`src/rtl/ram_arbiter.sv`:
```
// Two-port arbiter for a byte-wide synchronous RAM: splits 1-4 byte little-endian
// requests into consecutive byte cycles, round-robin between port A and port B.
module ram_arbiter #(
    parameter int ADDR_WIDTH = 12
) (
    input  logic                  clk,
    input  logic                  reset,
    input  logic                  a_req,
    input  logic                  a_write,
    input  logic [1:0]            a_size,
    input  logic [ADDR_WIDTH-1:0] a_address,
    input  logic [31:0]           a_wdata,
    output logic [31:0]           a_rdata,
    output logic                  a_ack,
    input  logic                  b_req,
    input  logic                  b_write,
    input  logic [1:0]            b_size,
    input  logic [ADDR_WIDTH-1:0] b_address,
    input  logic [31:0]           b_wdata,
    output logic [31:0]           b_rdata,
    output logic                  b_ack,
    output logic [ADDR_WIDTH-1:0] ram_address,
    output logic [7:0]            ram_data_in,
    output logic                  ram_write_enable,
    input  logic [7:0]            ram_data_out,
    output logic                  busy
);

    localparam logic [2:0] ST_IDLE      = 3'd0;
    localparam logic [2:0] ST_WRITE     = 3'd1;
    localparam logic [2:0] ST_READ      = 3'd2;
    localparam logic [2:0] ST_READ_LAST = 3'd3;
    localparam logic [2:0] ST_DONE      = 3'd4;
    localparam logic       PORT_A       = 1'b0;
    localparam logic       PORT_B       = 1'b1;

    function automatic logic [7:0] get_byte(input logic [31:0] word, input logic [1:0] sel);
        case (sel)
            2'd0:    get_byte = word[7:0];
            2'd1:    get_byte = word[15:8];
            2'd2:    get_byte = word[23:16];
            2'd3:    get_byte = word[31:24];
            default: get_byte = 8'h00;
        endcase
    endfunction

    function automatic logic [31:0] put_byte(input logic [31:0] word, input logic [1:0] sel,
                                             input logic [7:0] val);
        logic [31:0] r;
        r = word;
        case (sel)
            2'd0:    r[7:0]   = val;
            2'd1:    r[15:8]  = val;
            2'd2:    r[23:16] = val;
            2'd3:    r[31:24] = val;
            default: r = word;
        endcase
        return r;
    endfunction

    logic [2:0]            state_r, state_s;
    logic [1:0]            idx_r, idx_s;
    logic                  grant_r, grant_s;
    logic                  last_grant_r, last_grant_s;
    logic                  write_r, write_s;
    logic [1:0]            size_r, size_s;
    logic [ADDR_WIDTH-1:0] base_r, base_s;
    logic [31:0]           wdata_r, wdata_s;
    logic [31:0]           a_rdata_r, a_rdata_s;
    logic [31:0]           b_rdata_r, b_rdata_s;
    logic                  a_ack_r, a_ack_s;
    logic                  b_ack_r, b_ack_s;
    logic [ADDR_WIDTH-1:0] ram_address_r, ram_address_s;
    logic [7:0]            ram_data_in_r, ram_data_in_s;
    logic                  ram_we_r, ram_we_s;
    logic                  busy_r, busy_s;
    logic [31:0]           cap_s;
    logic                  cap_en_s;

    // Next-state, capture and output decode; RAM outputs are computed from the next state so they come out of flops.
    always_comb begin
        state_s      = state_r;
        idx_s        = idx_r;
        grant_s      = grant_r;
        last_grant_s = last_grant_r;
        write_s      = write_r;
        size_s       = size_r;
        base_s       = base_r;
        wdata_s      = wdata_r;
        a_rdata_s    = a_rdata_r;
        b_rdata_s    = b_rdata_r;
        cap_s        = (grant_r == PORT_B) ? b_rdata_r : a_rdata_r;
        cap_en_s     = 1'b0;
        case (state_r)
            ST_IDLE: begin
                if (a_req || b_req) begin
                    if (a_req && b_req) begin
                        grant_s = ~last_grant_r;
                    end else begin
                        grant_s = b_req ? PORT_B : PORT_A;
                    end
                    last_grant_s = grant_s;
                    if (grant_s == PORT_B) begin
                        write_s = b_write;
                        size_s  = b_size;
                        base_s  = b_address;
                        wdata_s = b_wdata;
                    end else begin
                        write_s = a_write;
                        size_s  = a_size;
                        base_s  = a_address;
                        wdata_s = a_wdata;
                    end
                    idx_s = 2'd0;
                    if (write_s) begin
                        state_s = ST_WRITE;
                    end else begin
                        state_s  = ST_READ;
                        cap_s    = 32'd0;
                        cap_en_s = 1'b1;
                    end
                end else begin
                    state_s = ST_IDLE;
                end
            end
            ST_WRITE: begin
                idx_s = idx_r + 2'd1;
                if (idx_r == size_r) begin
                    state_s = ST_DONE;
                end else begin
                    state_s = ST_WRITE;
                end
            end
            ST_READ: begin
                // RAM data lags the address by one cycle, so byte idx-1 is on ram_data_out now.
                if (idx_r != 2'd0) begin
                    cap_s    = put_byte(cap_s, idx_r - 2'd1, ram_data_out);
                    cap_en_s = 1'b1;
                end else begin
                    cap_en_s = 1'b0;
                end
                idx_s = idx_r + 2'd1;
                if (idx_r == size_r) begin
                    state_s = ST_READ_LAST;
                end else begin
                    state_s = ST_READ;
                end
            end
            ST_READ_LAST: begin
                cap_s    = put_byte(cap_s, size_r, ram_data_out);
                cap_en_s = 1'b1;
                state_s  = ST_DONE;
            end
            ST_DONE: begin
                state_s = ST_IDLE;
            end
            default: begin
                state_s = ST_IDLE;
            end
        endcase

        if (cap_en_s) begin
            if (grant_s == PORT_B) begin
                b_rdata_s = cap_s;
            end else begin
                a_rdata_s = cap_s;
            end
        end else begin
            cap_en_s = 1'b0;
        end

        a_ack_s = (state_s == ST_DONE) && (grant_s == PORT_A);
        b_ack_s = (state_s == ST_DONE) && (grant_s == PORT_B);
        busy_s  = (state_s != ST_IDLE);

        case (state_s)
            ST_WRITE: begin
                ram_address_s = base_s + {{(ADDR_WIDTH-2){1'b0}}, idx_s};
                ram_data_in_s = get_byte(wdata_s, idx_s);
                ram_we_s      = 1'b1;
            end
            ST_READ: begin
                ram_address_s = base_s + {{(ADDR_WIDTH-2){1'b0}}, idx_s};
                ram_data_in_s = 8'h00;
                ram_we_s      = 1'b0;
            end
            default: begin
                ram_address_s = {ADDR_WIDTH{1'b0}};
                ram_data_in_s = 8'h00;
                ram_we_s      = 1'b0;
            end
        endcase
    end

    // State and output registers; reset aborts any transaction in flight.
    always_ff @(posedge clk) begin
        if (!reset) begin
            state_r       <= ST_IDLE;
            idx_r         <= 2'd0;
            grant_r       <= PORT_A;
            last_grant_r  <= PORT_B;
            write_r       <= 1'b0;
            size_r        <= 2'd0;
            base_r        <= {ADDR_WIDTH{1'b0}};
            wdata_r       <= 32'd0;
            a_rdata_r     <= 32'd0;
            b_rdata_r     <= 32'd0;
            a_ack_r       <= 1'b0;
            b_ack_r       <= 1'b0;
            ram_address_r <= {ADDR_WIDTH{1'b0}};
            ram_data_in_r <= 8'h00;
            ram_we_r      <= 1'b0;
            busy_r        <= 1'b0;
        end else begin
            state_r       <= state_s;
            idx_r         <= idx_s;
            grant_r       <= grant_s;
            last_grant_r  <= last_grant_s;
            write_r       <= write_s;
            size_r        <= size_s;
            base_r        <= base_s;
            wdata_r       <= wdata_s;
            a_rdata_r     <= a_rdata_s;
            b_rdata_r     <= b_rdata_s;
            a_ack_r       <= a_ack_s;
            b_ack_r       <= b_ack_s;
            ram_address_r <= ram_address_s;
            ram_data_in_r <= ram_data_in_s;
            ram_we_r      <= ram_we_s;
            busy_r        <= busy_s;
        end
    end

    assign a_rdata          = a_rdata_r;
    assign b_rdata          = b_rdata_r;
    assign a_ack            = a_ack_r;
    assign b_ack            = b_ack_r;
    assign ram_address      = ram_address_r;
    assign ram_data_in      = ram_data_in_r;
    assign ram_write_enable = ram_we_r;
    assign busy             = busy_r;

endmodule

```
`config.mk`:
```
export PLATFORM = asap7
export DESIGN_NAME = ram_arbiter
export DESIGN_NICKNAME = d
export VERILOG_FILES = /design/src/rtl/ram_arbiter.sv
export SDC_FILE = /design/constraint.sdc
export NUM_CORES = 1
export LEC_CHECK = 0
export BUFFER_PORTS_ARGS = -buffer_cell BUFx2_ASAP7_75t_R
export CAP_MARGIN = 30
export CORE_UTILIZATION = 34
export CORNER = TC
export CTS_CLUSTER_DIAMETER = 15
export DETAILED_ROUTE_END_ITERATION = 16
export GPL_ROUTABILITY_DRIVEN = 0
export SETUP_SLACK_MARGIN = 20.0
export SLEW_MARGIN = 0
export SYNTH_ARGS = -nofsm -noshare
export SYNTH_HDL_FRONTEND = slang
export SYNTH_SLANG_ARGS = --single-unit
```
`constraint.sdc`:
```
# times in ps, capacitances in fF
create_clock -name clk -period 620 [get_ports clk]
set_input_delay 31 -clock clk [delete_from_list [all_inputs] [get_ports clk]]
set_output_delay 31 -clock clk [all_outputs]
set_load 10 [all_outputs]
```
* Yosys cells after proc, flatten, opt, wreduce, memory -nomap -nowiden
Index checks and enable logic that the tools add are counted.
** Operators by class
- Add/subtract/negate cells :: 3
- Muxes and demuxes :: 42
- Reduce and logical (&&, ||, !) cells :: 17
- Equality and inequality tests :: 16
- Bitwise logic cells :: 2
** Operators by type and width (number)
- 2-to-1 mux 32 bit :: 7
- case mux 32 bit (3 select lines) :: 1
- 2-to-1 mux 8 bit :: 8
- 2-to-1 mux 12 bit :: 3
- case mux 8 bit (4 select lines) :: 1
- 2-to-1 mux 1 bit :: 14
- adder 12 x 2 -> 12 bit :: 1
- equality test 2 bit (second input constant) :: 6
- case mux 3 bit (4 select lines) :: 1
- AND reduction 2 bit :: 5
- equality test 3 x 2 -> 1 bit (second input constant) :: 3
- equality test 2 x 1 -> 1 bit (second input constant) :: 3
- equality test 3 x 1 -> 1 bit (second input constant) :: 2
- zero test 2 bit :: 3
- 2-to-1 mux 2 bit :: 3
- 2-to-1 mux 3 bit :: 2
- case mux 2 bit (2 select lines) :: 1
- OR reduction 2 bit :: 2
- equality test 3 bit (second input constant) :: 1
- logical AND 1 bit :: 3
- zero test 3 bit :: 1
- case mux 1 bit (3 select lines) :: 1
- nonzero test 3 bit :: 1
- adder 2 x 1 -> 2 bit (second input constant) :: 1
- 5 further kinds :: 6
** Storage, ports and cells
- Bits in registers :: 141
- Input port bits :: 106
- Logic and storage cells :: 95

* Logic depth before layout (Yosys ltp)
Gate-level depths: netlist of the first run.
- Depth in word-level cells :: 13
- Mapped depth :: 16

* Worst setup path before layout of the first run
OpenSTA, ideal clock, no wires.
- Path type :: register to register
- Start :: register state_r[1]
- End :: register ram_address_r[11] (netlist: ram_address[11])
- Buffers on the path :: 5
- Clock period less this slack :: 491.6 ps
- Setup slack :: 128.4 ps
- Stages on the path, launching flop included :: 17
- Arrival time :: 486.0 ps
- Cells stage by stage :: DFFHQNx1 BUFx6f AND3x1 BUFx6f OA21x2 BUFx2 NOR2x1 AO21x1 BUFx2 BUFx2 AND2x2 FAx1 AO21x1 OR3x1 OR4x1 OA21x2 OA21x2
** Between the ends
- Longest elaborated chain between the ends :: 5
- Elaborated cells on any way between the ends :: 13
- Classes of those cells :: 1 x add/sub; 5 x eq/ne; 3 x mux; 4 x reduce/logical
** RTL lines
- from (decl) :: RTL line 61 : logic [2:0] state_r, state_s;
- from (signal assigned) :: RTL line 215 : state_r <= state_s;
- branches (longest 5 deep; another with adder 12 x 2 -> 12 bit)
- to (signal assigned) :: RTL line 210 : ram_address_r <= {ADDR_WIDTH{1'b0}};
- to (signal assigned) :: RTL line 227 : ram_address_r <= ram_address_s;
- to (decl) :: RTL line 73 : logic [ADDR_WIDTH-1:0] ram_address_r, ram_address_s;
Several ways; the timed one is not identified.
A chain may end at the register's enable or synchronous reset.

* Worst setup path after layout of the first run
- Start :: register state_r[0]
- End :: register ram_address_r[10] (netlist: ram_address[10])
Same word-level chain as after synthesis.

==> metrics.cfg, run 1 <==
[outcome]
status = completed

[routing]
m2_length_mm = 1.162
first_pass_iters = 4
drt-vias-per-instance = 7.138
vias = 8887
m3_wirelength_mm = 1.245
routedWlPerCell_um = 2.237
drtAntennaViolNets = 0
drt_iter0_drc = 225
drt_wl_total_mm = 2.785
m4_wirelength_um = 296
drc_errors = 0

[critical_path]
ff2ff_path_depth = 12
worstPathMaxFanout = 29
crit_arrival_ps = 610
worstPathRequired_ps = 690
timing.rr.end = ram_address[10]$_SDFF_PN0_
r2r_slack_ps = 80
worstSetupStartpointType = flip-flop
path_class = reg -> reg
worstSetupStartpoint = state_r[0]$_SDFF_PN0_
end_kind = flip-flop
r2r-start = state_r[0]$_SDFF_PN0_

[clock_network]
clk_pin_slew_ps = 17
clockBufferDepth = 2
worstSkewPairLatency_ps = 85
cts_root_buf = BUFx4
cts_inserted_buffers = 17
clock-sinks = 141
cts_setup_buffers = 0
cts_max_level = 4
cts_tree = done

[die]
core_area_um2 = 331.2
die_y_um = 20.35
die_area_um2 = 414.2
rows = 67
start_util_pct = 34.58
io_pins = 194
die_x_um = 20.35

[power_and_ir_drop]
p_int_uw = 905.4
pwr-share-comb_pct = 50.3
ir_drop_v = 0.003774
power_density_nw_per_um2 = 11370
p_seq_share_pct = 29.3
p_sw_share_pct = 40.64
p_clk_share_pct = 20.3
cellLeakagePower_nw = 121.0
p_sw_uw = 620.0

[layout]
fin_cells = 1245
diodes = 0
drive_gt1_share_pct = 46.53
num-nets-final = 1207
syn2layout_area_growth_pct = 17.19
fin_util_pct = 40.53
nFillCells = 1694

[logic_synthesis]
synth.area.top_cells = DFFHQNx1 (36%), OA211x2 (10%), NAND2x1 (8.9%)
synthesis.nets = 1053
yosys_warnings = 1
synth_area_um2 = 114.5
synth_top_area_share_pct = 35.90
async_flop_share_pct = 0
ys_types = 36
synth_top_flop_cell = DFFHQNx1
ys_seq_area_share_pct = 35.90
synth_cells = 946
yosysTopAreaCell = DFFHQNx1
yosys_register_bits = 141
synth.avg_cell_area_um2 = 0.1211

[global_route]
grt_overflow = 0
track_usage_pct = 8.056
grt_max_degree = 64
grt_pass1_wl_mm = 4.216
grt_pass1_vias = 8052

[run]
cap_violations = 0

[timing]
max_freq_ghz = 1.853
finalHoldViolCount = 0
period_share_pct = 87.06
setup_viol = 0
tightest_slew_ps = 225.8
holdWs_ps = 4.901
final-max-slew-violation-count = 0
finalCriticalPeriod_ps = 539.8
slew_headroom_pct = 29.43
tns_ps = 0
skew_ps = 5.865
rsz0062_at_grt = no
worst_slack_ps = 80.21

[worst_hold_path]
worstHoldPathType = in -> reg
hold_start = b_wdata[19]
min_path_cells = 5
holdPathEnd = wdata_r[19]$_SDFF_PN0_

[place]
dp.cells = 1209
dp_hpwl_mm = 2.044
port-buffer-count = 193
pre_cts_ws_ps = 78.98

[per-stage QoR]
step                      power [mW]  instance area, µm²
final                          1.526               134.2
after detailed placement       1.227               127.6
after CTS                      1.534               134.2
after global placement         1.225               127.6
after floorplan                1.122               114.5
after global routing           1.575               134.2
[cell usage in the layout (no fill, tap or decap), drive strengths merged, types with 29 or more instances in the layout]
cell and instances:
OA211 102, AO21 38, DFFHQN 141, NAND2 117, OA21 52, AO221 29, INV 142, AOI21 36
AND2 107, BUF 233
[layer usage]
layer / global-route usage (%) / share of wire (%)
M2: 19.54 / 42
M3: 14.92 / 45
M4: 3.256 / 11
M5: 1.738 / 2.9
M6: 0 / 0
M7: 0 / 0
[power groups by stage]
stage	Clock (mW)	Sequential [mW]	Combinational [mW]
detailed placement	0	0.457	0.770
CTS	0.312	0.448	0.773
global route	0.321	0.451	0.803
finish	0.310	0.447	0.768
global placement	0	0.457	0.769
floorplan	0	0.446	0.675
[synthesized netlist by cell type (2+ instances only)]
cell type  number
DFFHQNx1      141
INVx1         137
NAND2x1       117
AND2x2        107
OA211x2       102
BUFx2          57
OA21x2         52
AO21x1         38
AOI21x1        36
AO221x1        29
AND3x1         28
OR3x1          14
AO32x1         12
NOR2x1         12
BUFx3          11
AND4x1         10
XNOR2x2         8
BUFx6f          4
AOI211x1        3
AOI221x1        3
AOI22x1         3
OR4x1           3
XOR2x2          3
NOR3x1          2
OAI21x1         2
OR2x2           2
[flip-flops by register name (all words and copies together), names as in the netlist]
name and flops:
a_rdata 32, b_rdata 32, wdata_r 32, base_r 12
ram_address 12, ram_data_in 8, state_r 3, idx_r 2
size_r 2, a_ack 1, b_ack 1, busy 1
grant_r 1, last_grant_r 1, ram_write_enable 1
[worst max-delay path by stage]
stage | endpoint | slack [ps] | cells past startpoint
finish | ram_address[10]$_SDFF_PN0_ | 80 | 12
global route | ram_address[10]$_SDFF_PN0_ | 55 | 12
CTS | ram_address[10]$_SDFF_PN0_ | 80 | 12
detailed placement | ram_address[10]$_SDFF_PN0_ | 79 | 12
global placement | ram_address[10]$_SDFF_PN0_ | 85 | 12
floorplan | ram_address[11]$_SDFF_PN0_ | 128 | 16
[repair_timing]
item | 4_1_cts | 5_1_grt
resized for setup | 0 | 0
endpoints found under the setup margin | 0 | 0
endpoints found under the hold margin | 6 | 0
hold buffers | 6 | 0
[worst max-delay path, stage by stage, from the launching register on]
cell and delay [ps]:
DFFHQNx1 83, AND3x1 60, OA21x2 66, NOR2x1 38
AO21x1 28, BUFx3 33, AND2x2 31, FAx1 36
AO21x1 32, OR3x1 31, OR4x1 33, XNOR2x1 27
AND2x2 22
[area by class of cell]
type / instances / area [µm²] / share of cell area (%)
Tap cell: 134 / 3.907 / 2.911
Clock buffer: 26 / 5.788 / 4.313
Multi-Input combinational cell: 595 / 61.67 / 45.95
Timing Repair Buffer: 207 / 15.32 / 11.42
Sequential cell: 141 / 41.12 / 30.64
Clock inverter: 4 / 0.3499 / 0.2607
Inverter: 138 / 6.051 / 4.508
[kinds of logic after synthesis]
group	synth area share, %
AND/OR/NAND/NOR	23.03
AO/OA/AOI/OAI	28.94
buffers and inverters	10.26
flip-flops	35.90
XOR/XNOR	1.693
adder cells (fa/ha/maj)	0.1782
Power figures use the tool's default switching activity.
==> run 2, diff against run 1 <==
--- a/config.mk
+++ b/config.mk
@@ -7,11 +7,13 @@
 export LEC_CHECK = 0
 export BUFFER_PORTS_ARGS = -buffer_cell BUFx2_ASAP7_75t_R
 export CAP_MARGIN = 30
+export CORE_ASPECT_RATIO = 0.5
 export CORE_UTILIZATION = 34
 export CORNER = TC
 export CTS_CLUSTER_DIAMETER = 15
 export DETAILED_ROUTE_END_ITERATION = 16
 export GPL_ROUTABILITY_DRIVEN = 0
+export REMOVE_ABC_BUFFERS = 1
 export SETUP_SLACK_MARGIN = 20.0
 export SLEW_MARGIN = 0
 export SYNTH_ARGS = -nofsm -noshare
==> run 2 against run 1 <==
Sequential power hardly changed. Clock power rose by 18%. Hold slack better by 0.88 ps. Largest power group unchanged. Cell count decreased by 1.5%. Critical path depth unchanged. Register-to-register slack worse by 5 ps. Non-clock buffer count down 4. Global-route usage rose by 0.11 points. Total power up 3.9%. Worst setup slack got worse by 5.4 ps. Clock skew rose by 0.80 ps. Highest routed layer unchanged. First-iteration DRC count fell by 19%.
==> metrics.cfg, run 2 (synthesis results as in run 1) <==
[clock_network]
cts_root_buf = BUFx8
cts_max_level = 4
clockBufferDepth = 2
cts_inserted_buffers = 17
worstSkewPairLatency_ps = 79
clk_pin_slew_ps = 12
clock-sinks = 141
cts_tree = done

[timing]
slew_headroom_pct = 31.60
finalCriticalPeriod_ps = 545.2
rsz0062_at_grt = no
final-max-slew-violation-count = 0
skew_ps = 6.666
setup_viol = 0
tns_ps = 0
tightest_slew_ps = 218.9
period_share_pct = 87.94
finalHoldViolCount = 0
max_freq_ghz = 1.834

[routing]
first_pass_iters = 4
drtAntennaViolNets = 0
m3_wirelength_mm = 1.450
vias = 8885
m4_wirelength_um = 167
drc_errors = 0
drt_iter0_drc = 183
routedWlPerCell_um = 2.313
drt_wl_total_mm = 2.836
m2_length_mm = 1.053
drt-vias-per-instance = 7.247

[layout]
multi_input_area_um2 = 61.67
seq_area_um2 = 41.12
diodes = 0
syn2layout_area_growth_pct = 17.64
nFillCells = 1688
final_common_cell = BUFx2
drive_gt1_share_pct = 46.39
most-common-layout-cells = BUFx2 (197), DFFHQNx1 (141), INVx1 (137)
num-nets-final = 1203

[critical_path]
crit_buf_inv = 1
crit_arrival_ps = 609
worstPathRequired_ps = 684
path_class = reg -> reg
cpPeakStageDelay_ps = 80
end_kind = flip-flop
path_cells = AND3x1 > OA21x2 > NOR2x1 > AO21x1 > BUFx3 > AND2x2 > FAx1 > AO21x1 > OR3x1 > OR4x1 > XNOR2x1 > AND2x2
worstSetupStartpointType = flip-flop
crit_family = simple AND/OR/NAND/NOR gates
worstPathMaxFanout = 29
cp_slowest_cell = DFFHQNx1

[die]
die_area_um2 = 418.7
die_x_um = 27.96
die_y_um = 14.98
io_pins = 194
rows = 47
core_area_um2 = 328.9
start_util_pct = 34.82

[power_and_ir_drop]
ir_drop_v = 0.003606
cellLeakagePower_nw = 122.9
finalPower_mw = 1.585
power_density_nw_per_um2 = 11770

[worst_hold_path]
worstHoldPathType = in -> reg

[outcome]
status = completed

[place]
port-buffer-count = 193
dp_hpwl_mm = 2.068

[global_route]
grt_max_degree = 75
grt_overflow = 0
grt_pass1_wl_mm = 4.363
track_usage_pct = 8.169
grt_pass1_vias = 8543

[run]
cap_violations = 0

run 2: layer usage:
layer / GRT usage, % / up-vias / share of wire (%)
M1: - / 3497 / -
M3: 17.48 / 471 / 51
M6: 0 / 0 / 0
M5: 3.479 / 0 / 5.8
M2: 16.72 / 4724 / 37
M7: 0 / - / 0
M4: 1.945 / 193 / 5.9
run 2: worst reg2reg max path, delay by kind of cell, from the launching register on:
family | cells | stage delay, ps
and+or+nand+nor | 6 | 223
xor gates and xnor gates | 1 | 27
buffers and inverters | 1 | 33
AOI/OAI and AO/OA | 3 | 131
DFF | 1 | 80
adders and majority gates | 1 | 37
run 2: layout make-up:
type / count / share of cell area [%]
Clock buffer: 30 / 5.530
Clock inverter: 1 / 0.05411
Inverter: 138 / 4.491
Multi-Input combinational cell: 595 / 45.77
Sequential cell: 141 / 30.52
Tap cell: 118 / 2.554
Timing Repair Buffer: 203 / 11.08
run 2: timing repair:
item	4_1_cts	5_1_grt
hold endpoints to repair	1	0
setup buffers	0	0
resized for setup	0	0
hold buffers	1	0
run 2: where the power goes:
group / switching [mW] / internal, mW
combinational: 0.468 / 0.301
sequential: 0.0418 / 0.407
clock: 0.119 / 0.248
run 2: path summary, 6_finish.rpt:
kind	start	endpoint	slack [ps]	cells after the start
max	state_r[0]$_SDFF_PN0_	ram_address[10]$_SDFF_PN0_	75	12
min	a_address[6]	base_r[6]$_SDFF_PN0_	6	3
max reg2reg	state_r[0]$_SDFF_PN0_	ram_address[10]$_SDFF_PN0_	75	12
min reg2reg	wdata_r[31]$_SDFF_PN0_	wdata_r[31]$_SDFF_PN0_	64	2
run 2: through the flow:
stage / std cells / utilization [%] / instance area, µm² / hold WS [ps] / setup slack (ps)
detailed placement: 1194 / 38.65 / 127.1 / 63.45 / 79.50
CTS: 1226 / 40.96 / 134.7 / 1.336 / 81.88
global route: 1226 / 40.96 / 134.7 / 2.124 / 53.60
global placement: 1194 / 38.65 / 127.1 / 63.25 / 89.55
floorplan: 874 / - / 108.8 / 32.85 / -46.47
finish: 1226 / 40.96 / 134.7 / 5.780 / 74.77
==> run 3, diff against run 2 <==
--- a/config.mk
+++ b/config.mk
@@ -10,6 +10,7 @@
 export CORE_ASPECT_RATIO = 0.5
 export CORE_UTILIZATION = 34
 export CORNER = TC
+export CTS_BUF_LIST = BUFx2_ASAP7_75t_R
 export CTS_CLUSTER_DIAMETER = 15
 export DETAILED_ROUTE_END_ITERATION = 16
 export GPL_ROUTABILITY_DRIVEN = 0
==> run 3 against run 2 <==
Die area unchanged. Non-clock buffer count up 84. Largest cell class unchanged. Hold slack better by 3.8 ps. Sequential cell count unchanged. Global-route usage is 0.098 points higher. Highest routed layer unchanged.
==> metrics.cfg, run 3 (synthesis results as in run 1) <==
[power_and_ir_drop]
p_seq_share_pct = 32.4
p_sw_uw = 612.3
ir_drop_v = 0.002259
p_sw_share_pct = 44.72
p_int_uw = 756.7
cellLeakagePower_nw = 119.5
power_density_nw_per_um2 = 10110
p_clk_share_pct = 9.8
pwr-share-comb_pct = 57.9

[global_route]
grt_pass1_vias = 8815
grt_overflow = 0
grt_max_degree = 75
track_usage_pct = 8.266
grt_pass1_wl_mm = 4.438

[routing]
vias = 9329
drt_iter0_drc = 191
routedWlPerCell_um = 2.216
top_layer_used = M5
m4_wirelength_um = 177
drtAntennaViolNets = 0
drt-vias-per-instance = 7.121
drc_errors = 0
m2_length_mm = 1.062
drt_wl_total_mm = 2.903
first_pass_iters = 4
m3_wirelength_mm = 1.500

[die]
die_x_um = 27.96
core_area_um2 = 328.9
start_util_pct = 34.82
io_pins = 194
rows = 47
die_y_um = 14.98
die_area_um2 = 418.7

[place]
pre_cts_ws_ps = 79.50
dp_hpwl_mm = 2.068
port-buffer-count = 193
dp.cells = 1194

[timing]
slew_headroom_pct = 32.30
setup_viol = 0
period_share_pct = 88.84
max_freq_ghz = 1.816
skew_ps = 7.752
finalCriticalPeriod_ps = 550.8
worst_slack_ps = 69.19
finalHoldViolCount = 0
rsz0062_at_grt = no
tightest_slew_ps = 216.6
final-max-slew-violation-count = 0

[layout]
num-nets-final = 1287
diodes = 0
fin_util_pct = 41.19
drive_gt1_share_pct = 50.17
most-common-layout-cells = BUFx2 (298), DFFHQNx1 (141), INVx1 (137)
syn2layout_area_growth_pct = 18.29
fin_cells = 1310
final_common_cell = BUFx2

[clock_network]
clockBufferDepth = 2
clk_pin_slew_ps = 35
cts_root_buf = BUFx2
clock-sinks = 141
cts_inserted_buffers = 17
cts_max_level = 4
cts_tree = done
postCtsResizedCells = 0
worstSkewPairLatency_ps = 88

[run]
cap_violations = 0

[critical_path]
crit_arrival_ps = 625
path_class = reg -> reg
end_kind = flip-flop
worstSetupStartpointType = flip-flop
worstPathMaxFanout = 29
worstPathRequired_ps = 695

[worst_hold_path]
worstHoldPathType = in -> reg

[outcome]
status = completed

run 3: cell count changes in the layout (fill, tap and decap cells not counted):
cell     change
BUFx10       -5
INVx4        +1
BUFx8        -1
BUFx2      +101
BUFx4f       -4
BUFx24       -1
BUFx16f     -16
INVx2        +9
run 3: final cells by class:
class,instances,area (µm²)
Clock buffer,20,1.458
Clock inverter,11,0.6853
Fill cell,1720,193.4
Inverter,138,6.051
Multi-Input combinational cell,595,61.67
Sequential cell,141,41.12
Tap cell,118,3.441
Timing Repair Buffer,287,21.05
run 3: metrics by stage:
stage | setup TNS [ps] | instance area (µm²) | power, mW | hold WS [ps]
final | 0 | 135.5 | 1.369 | 9.530
after global routing | 0 | 135.5 | 1.418 | 0.09782
after CTS | 0 | 133.6 | 1.366 | 0.4299
after detailed placement | 0 | 127.1 | 1.226 | 63.45
after global placement | 0 | 127.1 | 1.221 | 63.25
after floorplan | -932.0 | 108.8 | 1.099 | 32.85
run 3: worst max-delay path, stage by stage, from the launching register on:
cell	delay [ps]
DFFHQNx1	87
AND3x1	60
OA21x2	68
NOR2x1	39
AO21x1	29
BUFx3	32
AND2x2	32
FAx1	36
AO21x1	33
OR3x1	32
OR4x1	32
XNOR2x1	27
AND2x2	22
run 3: final timing paths:
path / slack (ps) / end / cells after the start / startpoint
max: 69 / ram_address[10]$_SDFF_PN0_ / 12 / state_r[0]$_SDFF_PN0_
min: 10 / base_r[1]$_SDFF_PN0_ / 5 / b_address[1]
min reg2reg: 62 / wdata_r[31]$_SDFF_PN0_ / 2 / wdata_r[31]$_SDFF_PN0_
max reg2reg: 69 / ram_address[10]$_SDFF_PN0_ / 12 / state_r[0]$_SDFF_PN0_
run 3: power groups by stage:
stage	logic [mW]	clock network [mW]	registers, mW
finish	0.792	0.134	0.443
floorplan	0.643	0	0.456
global route	0.826	0.144	0.447
global placement	0.764	0	0.457
CTS	0.787	0.136	0.443
detailed placement	0.769	0	0.457
run 3: repair_timing:
action | in CTS | in global routing
endpoints found under the hold margin | 62 | 17
hold buffers | 59 | 26
setup buffers | 0 | 0
run 3: metal layers:
| layer | global-route usage, % | vias to the layer above |
|---|---|---|
| M1 | - | 3665 |
| M2 | 17.02 | 4956 |
| M3 | 17.74 | 512 |
| M4 | 2.245 | 196 |
| M5 | 3.034 | 0 |
| M6 | 0 | 0 |
| M7 | 0 | - |
